`config.mk`:
```
export PLATFORM = asap7
export DESIGN_NAME = sync_fifo
export DESIGN_NICKNAME = d
export VERILOG_FILES = /design/src/rtl/sync_fifo_pkg.sv /design/src/rtl/sync_fifo_ram.sv /design/src/rtl/sync_fifo.sv
export SDC_FILE = /design/constraint.sdc
export NUM_CORES = 1
export LEC_CHECK = 0
export BUFFER_PORTS_ARGS = -buffer_cell BUFx2_ASAP7_75t_R
export CORE_MARGIN = 2
export CORE_UTILIZATION = 45
export CORNER = TC
export CTS_CLUSTER_DIAMETER = 10
export CTS_CLUSTER_SIZE = 8
export DETAILED_ROUTE_END_ITERATION = 10
export RECOVER_POWER = 50
export SETUP_SLACK_MARGIN = 30.0
export SLEW_MARGIN = 40
export SYNTH_ARGS = -nofsm -noshare
export SYNTH_HDL_FRONTEND = slang
export SYNTH_SLANG_ARGS = --single-unit
```
`constraint.sdc`:
```
# times in ps, capacitances in fF
create_clock -name clk -period 725 [get_ports clk]
set_input_delay 145 -clock clk [delete_from_list [all_inputs] [get_ports clk]]
set_output_delay 145 -clock clk [all_outputs]
set_load 2 [all_outputs]
```
`src/rtl/sync_fifo_pkg.sv`:
```
`default_nettype none
// ============================================================================
// Module      : sync_fifo_pkg
// Description : Shared constants and helpers for the synchronous FIFO.
//               Holds the default geometry/threshold values and a function
//               that derives the entry count from the pointer width.
// Revision    : 1.0 - initial release
// ============================================================================
package sync_fifo_pkg;

  localparam int DEF_FIFO_PTR   = 4;
  localparam int DEF_FIFO_WIDTH = 8;
  localparam int DEF_AEMPTY_LVL = 2;

  // Number of entries addressed by a pointer of 'ptr' address bits.
  function automatic int depth_of(input int ptr);
    return 1 << ptr;
  endfunction

endpackage
`default_nettype wire

```
`src/rtl/sync_fifo_ram.sv`:
```
`default_nettype none
// ============================================================================
// Module      : sync_fifo_ram
// Description : Single-clock storage array, one write port and one
//               registered read port. The array itself has no reset; only
//               the read-data register is cleared by rst_n.
// Ports       : clk, rst_n        - clock, async active-low reset
//               we, waddr, wdata  - write port
//               re, raddr, rdata  - read port (rdata registered)
// Revision    : 1.0 - initial release
// ============================================================================
module sync_fifo_ram
  import sync_fifo_pkg::*;
#(
  parameter int FIFO_PTR   = DEF_FIFO_PTR,
  parameter int FIFO_WIDTH = DEF_FIFO_WIDTH
) (
  input  logic                  clk,
  input  logic                  rst_n,
  input  logic                  we,
  input  logic [FIFO_PTR-1:0]   waddr,
  input  logic [FIFO_WIDTH-1:0] wdata,
  input  logic                  re,
  input  logic [FIFO_PTR-1:0]   raddr,
  output logic [FIFO_WIDTH-1:0] rdata
);

  localparam int DEPTH = depth_of(FIFO_PTR);

  logic [FIFO_WIDTH-1:0] r_mem [DEPTH];
  logic [FIFO_WIDTH-1:0] r_rdata;

  always_ff @(posedge clk) begin
    if (we) begin
      r_mem[waddr] <= wdata;
    end
  end

  // Read sees the pre-edge array contents, so a same-address write on a
  // full FIFO pass-through cycle does not disturb the word being popped.
  always_ff @(posedge clk or negedge rst_n) begin
    if (!rst_n) begin
      r_rdata <= '0;
    end else if (re) begin
      r_rdata <= r_mem[raddr];
    end
  end

  assign rdata = r_rdata;

endmodule
`default_nettype wire

```
`src/rtl/sync_fifo.sv`:
```
`default_nettype none
// ============================================================================
// Module      : sync_fifo
// Description : Synchronous FIFO with registered status flags, occupancy
//               count and sticky overflow/underflow error flags.
// Ports       : clk, rst_n                - clock, async active-low reset
//               wren, wrdata              - write request and data
//               rden, rddata, rdvalid     - read request, data, valid pulse
//               full, empty, almost_full, almost_empty, count - status
//               overflow, underflow, clr_err - sticky errors and their clear
// Revision    : 1.0 - initial release
// ============================================================================
module sync_fifo
  import sync_fifo_pkg::*;
#(
  parameter int FIFO_PTR   = DEF_FIFO_PTR,
  parameter int FIFO_WIDTH = DEF_FIFO_WIDTH,
  parameter int AFULL_LVL  = depth_of(FIFO_PTR) - 2,
  parameter int AEMPTY_LVL = DEF_AEMPTY_LVL
) (
  input  logic                  clk,
  input  logic                  rst_n,
  input  logic                  wren,
  input  logic [FIFO_WIDTH-1:0] wrdata,
  input  logic                  rden,
  output logic [FIFO_WIDTH-1:0] rddata,
  output logic                  rdvalid,
  output logic                  full,
  output logic                  empty,
  output logic                  almost_full,
  output logic                  almost_empty,
  output logic [FIFO_PTR:0]     count,
  output logic                  overflow,
  output logic                  underflow,
  input  logic                  clr_err
);

  localparam logic [FIFO_PTR:0] c_afull_lvl  = (FIFO_PTR+1)'(AFULL_LVL);
  localparam logic [FIFO_PTR:0] c_aempty_lvl = (FIFO_PTR+1)'(AEMPTY_LVL);
  localparam logic [FIFO_PTR:0] c_zero_ext   = '0;

  logic [FIFO_PTR:0] r_wptr, r_rptr, r_count;
  logic [FIFO_PTR:0] w_wptr_nxt, w_rptr_nxt, w_count_nxt;
  logic              r_full, r_empty, r_afull, r_aempty;
  logic              r_rdvalid, r_ovf, r_unf;
  logic              w_wr_acc, w_rd_acc, w_ovf_evt, w_unf_evt;

  // A full FIFO still takes a write when a read frees the slot this edge.
  assign w_wr_acc  = wren & (~r_full | rden);
  assign w_rd_acc  = rden & ~r_empty;
  assign w_ovf_evt = wren & r_full & ~rden;
  assign w_unf_evt = rden & r_empty;

  assign w_wptr_nxt  = r_wptr + {c_zero_ext[FIFO_PTR:1], w_wr_acc};
  assign w_rptr_nxt  = r_rptr + {c_zero_ext[FIFO_PTR:1], w_rd_acc};
  assign w_count_nxt = r_count + {c_zero_ext[FIFO_PTR:1], w_wr_acc}
                               - {c_zero_ext[FIFO_PTR:1], w_rd_acc};

  // Flags are computed from next-state values so they describe the FIFO
  // after this edge while staying free of any input-to-output path.
  always_ff @(posedge clk or negedge rst_n) begin
    if (!rst_n) begin
      r_wptr    <= '0;
      r_rptr    <= '0;
      r_count   <= '0;
      r_full    <= 1'b0;
      r_empty   <= 1'b1;
      r_afull   <= 1'b0;
      r_aempty  <= 1'b1;
      r_rdvalid <= 1'b0;
      r_ovf     <= 1'b0;
      r_unf     <= 1'b0;
    end else begin
      r_wptr    <= w_wptr_nxt;
      r_rptr    <= w_rptr_nxt;
      r_count   <= w_count_nxt;
      r_empty   <= (w_wptr_nxt == w_rptr_nxt);
      r_full    <= (w_wptr_nxt[FIFO_PTR-1:0] == w_rptr_nxt[FIFO_PTR-1:0]) &&
                   (w_wptr_nxt[FIFO_PTR] != w_rptr_nxt[FIFO_PTR]);
      r_afull   <= (w_count_nxt >= c_afull_lvl);
      r_aempty  <= (w_count_nxt <= c_aempty_lvl);
      r_rdvalid <= w_rd_acc;
      // A new error in the clearing cycle wins over the clear.
      r_ovf     <= (r_ovf & ~clr_err) | w_ovf_evt;
      r_unf     <= (r_unf & ~clr_err) | w_unf_evt;
    end
  end

  sync_fifo_ram #(
    .FIFO_PTR   (FIFO_PTR),
    .FIFO_WIDTH (FIFO_WIDTH)
  ) u_ram (
    .clk   (clk),
    .rst_n (rst_n),
    .we    (w_wr_acc),
    .waddr (r_wptr[FIFO_PTR-1:0]),
    .wdata (wrdata),
    .re    (w_rd_acc),
    .raddr (r_rptr[FIFO_PTR-1:0]),
    .rdata (rddata)
  );

  assign full         = r_full;
  assign empty        = r_empty;
  assign almost_full  = r_afull;
  assign almost_empty = r_aempty;
  assign count        = r_count;
  assign rdvalid      = r_rdvalid;
  assign overflow     = r_ovf;
  assign underflow    = r_unf;

endmodule
`default_nettype wire
```
==> impl_metrics.py, run 1 <==
metrics = {
    "run_status": {
        "outcome": "finished clean",
    },
    "critical_path": {
        "cp_max_fo": 15,
        "cp.required_ps": 784,
        "r2r_cells": 10,
        "path_class": "input pin to flop",
        "end_kind": "flop",
        "slowest_delay_ps": 56,
        "slowest_stage": "NAND2x1",
        "worstPathArrival_ps": 494,
        "crit_path_start_kind": "input pin",
        "r2r-end": "almost_empty",
        "path_common_cell": "AO21x1",
        "timing.rr.start": "empty",
        "crit_family": "simple AND/OR/NAND/NOR gates",
        "r2r_slack_ps": 311,
        "worstPathCellList": "BUFx2 > NAND2x1 > NOR2x1 > AO21x1 > AND2x2 > FAx1 > AND4x1 > AO21x1 > XNOR2x2 > AO21x1 > AOI211x1",
        "worst-path-buf-inv": 1,
    },
    "final_layout": {
        "layout_common_cells": "128 x DFFHQNx1, 116 x NAND2x1, 101 x AO21x1",
        "final_common_cell": "DFFHQNx1",
        "layout.cells.non_filler": 980,
        "final_area_um2": 117,
        "area_growth_pct": 7.29,
        "drive_above_1_share_pct": 27.1,
        "nFillCells": 1123,
        "nNetsFinal": 869,
        "antenna_cells": 0,
    },
    "hold_path": {
        "hold_depth": 2,
        "hold_end": "u_ram.r_mem[10][7]",
        "hold_start": "u_ram.r_mem[10][7]",
        "hold_class": "flop to flop",
    },
    "pwr": {
        "ir_drop_uv": 3410,
        "switching_share_pct": 33.8,
        "p_comb_share_pct": 42.9,
        "power.leakage_nw": 88.3,
        "p_seq_share_pct": 40.6,
        "power_frac_clock_pct": 16.5,
        "power_density_mw_per_mm2": 12500,
        "switching_power_uw": 493,
        "p_int_uw": 964,
    },
    "route": {
        "num_vias": 7211,
        "post-route-drc-count": 0,
        "ant_nets": 0,
        "drt_iter0_markers": 137,
        "wl_per_cell_um": 2.25,
        "via_per_inst": 7.36,
        "wirelength_mm": 2.21,
        "dr.pass1.iters": 4,
    },
    "place": {
        "numPlacedInstances": 948,
        "routabilityCongestion": 0.554,
        "post-dp-hpwl_mm": 1.50,
        "port_buffers": 32,
        "place_area_um2": 111,
    },
    "yosys": {
        "synth_top_area_share_pct": 34.4,
        "synthCells": 828,
        "syn_area_um2": 109,
        "synth-seq-cells": 158,
        "yosys_warnings": 1,
        "yosysSeqAreaShare_pct": 44.8,
        "avgSynthCellArea_um2": 0.131,
        "ys_top_cells_by_area": "DFFHQNx1 34%, DFFASRHQNx1 10%, NAND2x1 9.3%, AO21x1 8.1%, OA211x2 7.9%",
        "synth_area_leader_cell": "DFFHQNx1",
        "async_reset_ff_share_pct": 19.0,
        "ys_types": 34,
        "yosys_most_used_dff": "DFFHQNx1",
    },
    "grt": {
        "gr-total-overflow": 0,
        "gr-usage-m3_pct": 13.4,
        "grt_usage_pct": 6.96,
        "grt_pass1_wl_mm": 3.43,
        "m2_usage_pct": 17.2,
        "top_usage_layer": "M2",
        "grt_max_degree": 61,
        "grt_pass1_vias": 6361,
        "grt_util_m4_pct": 1.71,
    },
    "run": {
        "maxCapViolCount": 0,
    },
    "sta": {
        "final-setup-viol-count": 0,
        "fmax_ghz": 2.30,
        "fin_crit_ps": 436,
        "finalSetupTns_ps": 0,
        "slew_viol_final": 0,
        "whs_ps": 65.6,
        "finalHoldViolations": 0,
        "fin_crit_sh_pct": 60.1,
        "worstMarginPinSlew_ps": 227,
        "rsz0062_at_grt": "no",
        "slew-limit-headroom_pct": 29.1,
        "fin_skew_ps": 8.45,
    },
    "clock_network": {
        "ctsHoldBuffers": 0,
        "root_buffer": "BUFx4",
        "htreeDepth": 4,
        "cts_tree": "done",
        "clockBufferDepth": 2,
        "cts.sinks": 158,
        "ctsResizeCount": 0,
        "clk_latency_ps": 88,
        "numCtsBuffers": 17,
        "cts_setup_buffers": 0,
        "clkTransAtPathRegs_ps": 15,
    },
    "die": {
        "die_w_um": 19.5,
        "row_count": 56,
        "die_h_um": 19.5,
        "core_area_um2": 234,
        "io_pins": 33,
        "design.die.area_um2": 382,
        "initial_utilization_pct": 46.5,
    },
}
## through the flow
step | utilization (%) | power (mW) | worst slack [ps]
after CTS | 50.0 | 1.46 | 294
after global placement | 47.5 | 1.21 | 214
after detailed placement | 47.6 | 1.22 | 205
after global routing | 49.9 | 1.51 | 281
after floorplan | - | 1.15 | 258
final | 49.9 | 1.46 | 289
## registers in the layout (all words and copies together), names as in the netlist
signal        cells
almost_empty      1
almost_full       1
count             5
empty             1
full              1
overflow          1
r_rptr            5
r_wptr            5
rdvalid           1
u_ram.r_mem     128
u_ram.rdata       8
underflow         1
## layer usage
metal / routed length [µm] / up-vias / share of wire (%)
M4: 184 / 35 / 8.3
M6: 0 / 0 / 0
M5: 34 / 0 / 1.5
M1: - / 2775 / -
M7: 0 / - / 0
M2: 937 / 4048 / 42
M3: 1050 / 353 / 48
## cell type report
class	instances	area, µm²	share of cell area (%)
Multi-Input combinational cell	516	50.7	43.5
Sequential cell	158	48.7	41.8
Clock buffer	23	4.56	3.92
Inverter	94	4.11	3.53
Tap cell	112	3.27	2.80
Timing Repair Buffer	38	2.99	2.57
Tie cell	30	1.31	1.13
Clock inverter	9	0.846	0.726
## power groups by stage
stage	sequential, mW	clock (mW)	combinational, mW
global route	0.600	0.250	0.656
finish	0.592	0.240	0.625
global placement	0.606	0	0.606
floorplan	0.583	0	0.571
CTS	0.593	0.242	0.626
detailed placement	0.601	0	0.623
## how the worst max path moves through the flow
stage                     depth (start not counted)  slack (ps)           end  start
after floorplan                                  11         258  almost_empty   rden
after global placement                           11         214  almost_empty   rden
after detailed placement                         11         205  almost_empty   rden
after CTS                                        11         294  almost_empty   rden
after global routing                             11         281  almost_empty   rden
final                                            11         289  almost_empty   rden
## synthesized netlist by cell type, types with 2 or more instances
cell type,instances
DFFHQNx1,128
NAND2x1,116
AO21x1,101
INVx1,94
OA211x2,74
NOR2x1,63
OA21x2,59
BUFx2,37
DFFASRHQNx1,30
AND3x1,22
OR3x1,20
BUFx3,15
OR5x1,11
XNOR2x2,10
AND2x2,9
BUFx6f,6
XOR2x2,6
AND4x1,4
OR4x1,3
XNOR2x1,3
AND4x2,2
OAI21x1,2
OR2x2,2
## worst min-delay path, delay by kind of cell (launching register included)
kind | cells | cell delay, ps
compound gates | 1 | 21
buf+inv | 1 | 10
flops | 1 | 48
## logic make-up (layout without fill, tap and decap cells)
kind of cell	after synthesis	count (layout)	share of synthesized area (%)
and+or+nand+nor	255	255	21.1
other	1	30	0.0403
buffers and inverters	153	164	8.39
xor gates and xnor gates	19	19	2.85
adders and majority gates	1	1	0.188
AOI/OAI and AO/OA	241	241	22.6
DFF	158	158	44.8
Power figures use the tool's default switching activity.
==> run 2, diff against run 1 <==
PLACE_DENSITY = 0.66   (was unset)
clock period = 350 ps   (was 725 ps; I/O delays follow)
==> run 2 against run 1 <==
Via count shrank 0.86%; power grew 110%; wire length shrank 2.9%; die area is the same; non-clock buffer count grew 32; sequential power grew 110%; cell area grew 2.3%; setup slack lost 280 ps; sequential cell count is the same; combinational power grew 110%; final cell count grew 3.3%.
==> impl_metrics.py, run 2 (synthesis results as in run 1) <==
metrics = {
    "grt": {
        "grt_max_degree": 57,
        "gr-total-overflow": 0,
        "grt_pass1_vias": 6359,
        "grt_pass1_wl_mm": 3.35,
        "grt_usage_pct": 6.79,
    },
    "die": {
        "io_pins": 33,
        "die_h_um": 19.5,
        "initial_utilization_pct": 46.5,
        "design.die.area_um2": 382,
        "core_area_um2": 234,
        "die_w_um": 19.5,
        "row_count": 56,
    },
    "final_layout": {
        "final_util_pct": 51.1,
        "nNetsFinal": 901,
        "drive_above_1_share_pct": 29.8,
        "final_common_cell": "DFFHQNx1",
        "area_growth_pct": 9.80,
        "layout.cells.non_filler": 1012,
        "layout_common_cells": "128 x DFFHQNx1, 115 x NAND2x1, 101 x AO21x1",
        "largest-register": "u_ram.r_mem",
        "largest_reg_flops": 128,
        "nFillCells": 1236,
        "antenna_cells": 0,
        "final_area_um2": 119,
    },
    "critical_path": {
        "cp_max_fo": 3,
        "timing.rr.start": "empty",
        "r2r_cells": 10,
        "cp.required_ps": 419,
        "path_class": "flop to flop",
        "end_kind": "flop",
        "worstPathArrival_ps": 406,
        "r2r-end": "almost_empty",
        "crit_path_start_kind": "flop",
        "r2r_slack_ps": 13,
    },
    "pwr": {
        "finalPower_mw": 3.04,
        "power_density_mw_per_mm2": 25500,
        "switching_share_pct": 33.2,
        "power.leakage_nw": 92.3,
        "p_comb_share_pct": 43.9,
        "power_frac_clock_pct": 16.0,
        "switching_power_mw": 1.01,
        "ir_drop_uv": 8280,
        "p_int_mw": 2.03,
        "p_seq_share_pct": 40.1,
    },
    "clock_network": {
        "root_buffer": "BUFx4",
        "cts.sinks": 158,
        "htreeDepth": 4,
        "ctsResizeCount": 0,
        "cts_tree": "done",
        "clk_latency_ps": 85,
        "numCtsBuffers": 17,
        "clockBufferDepth": 2,
        "clkTransAtPathRegs_ps": 17,
    },
    "place": {
        "post-dp-hpwl_mm": 1.44,
        "routabilityCongestion": 0.554,
        "numPlacedInstances": 977,
        "place_area_um2": 114,
        "place_ws_ps": -24.5,
        "port_buffers": 32,
    },
    "sta": {
        "finalWorstSetupSlack_ps": 13.1,
        "fin_crit_ps": 337,
        "slew-limit-headroom_pct": 55.4,
        "rsz0062_at_grt": "yes",
        "slew_viol_final": 0,
        "fin_crit_sh_pct": 96.3,
        "worstMarginPinSlew_ps": 143,
        "final-setup-viol-count": 0,
        "finalHoldViolations": 0,
        "fmax_ghz": 2.97,
        "fin_skew_ps": 6.04,
    },
    "route": {
        "dr.pass1.iters": 4,
        "ant_nets": 0,
        "dr_wl_m4_um": 187,
        "post-route-drc-count": 0,
        "wirelength_m2_um": 945,
        "num_vias": 7149,
        "wl_per_cell_um": 2.12,
        "wirelength_mm": 2.15,
        "wl_m3_um": 988,
        "drt_iter0_markers": 174,
        "via_per_inst": 7.06,
    },
    "run": {
        "maxCapViolCount": 0,
    },
    "hold_path": {
        "hold_class": "input pin to asynchronous set/reset pin",
    },
    "run_status": {
        "outcome": "finished clean",
    },
}
[run 2: cell types whose count changed in the layout (fill, tap and decap cells not counted), sizes merged]
cell / delta
BUF: +33
INV: -1
[run 2: per-stage QoR]
stage	hold WS [ps]	TNS, ps
2_1_floorplan	43.3	-19.9
3_3_place_gp	65.0	-21.2
3_5_place_dp	65.1	-24.5
4_1_cts	6.65	0
5_1_grt	1.62	0
6_report	4.34	0
[run 2: repair_timing]
item | 4_1_cts | 5_1_grt
hold buffers | 0 | 0
setup buffers | 2 | 1
hold endpoints to repair | 0 | 0
pin swaps | 5 | 0
setup endpoints to repair | 2 | 3
[run 2: area by class of cell]
cell class	count	area, µm²	share of cell area (%)
Tie cell	30	1.31	1.10
Clock buffer	24	4.64	3.89
Tap cell	112	3.27	2.74
Timing Repair Buffer	70	5.76	4.83
Clock inverter	8	0.612	0.514
Inverter	94	4.11	3.45
Multi-Input combinational cell	516	50.8	42.6
Sequential cell	158	48.7	40.8
[run 2: layer usage]
metal	share of wire (%)	global-route usage (%)
M2	44	17.4
M3	46	12.7
M4	8.7	1.76
M5	1.1	1.32
M6	0	0
M7	0	0
[run 2: how the worst max path moves through the flow]
stage,startpoint,end,cells after the start
6_report,empty,almost_empty,10
5_1_grt,empty,almost_empty,10
4_1_cts,empty,almost_empty,10
3_5_place_dp,rden,almost_empty,11
3_3_place_gp,rden,almost_empty,11
2_1_floorplan,empty,almost_empty,11
[run 2: power groups by stage]
stage / logic, mW / registers, mW / clock network [mW]
after floorplan: 1.18 / 1.21 / 0
after global placement: 1.32 / 1.23 / 0
after detailed placement: 1.33 / 1.23 / 0
after CTS: 1.34 / 1.22 / 0.488
after global routing: 1.41 / 1.23 / 0.505
final: 1.33 / 1.22 / 0.485
[run 2: worst max-delay path, cell delays in order (launching register included)]
cell         delay, ps
DFFASRHQNx1         69
NAND2x2             25
NOR2x2              13
AO21x1              26
AND2x2              23
FAx1                33
AND4x1              40
AO21x1              18
XNOR2x2             37
AO21x1              24
AOI211x1            14
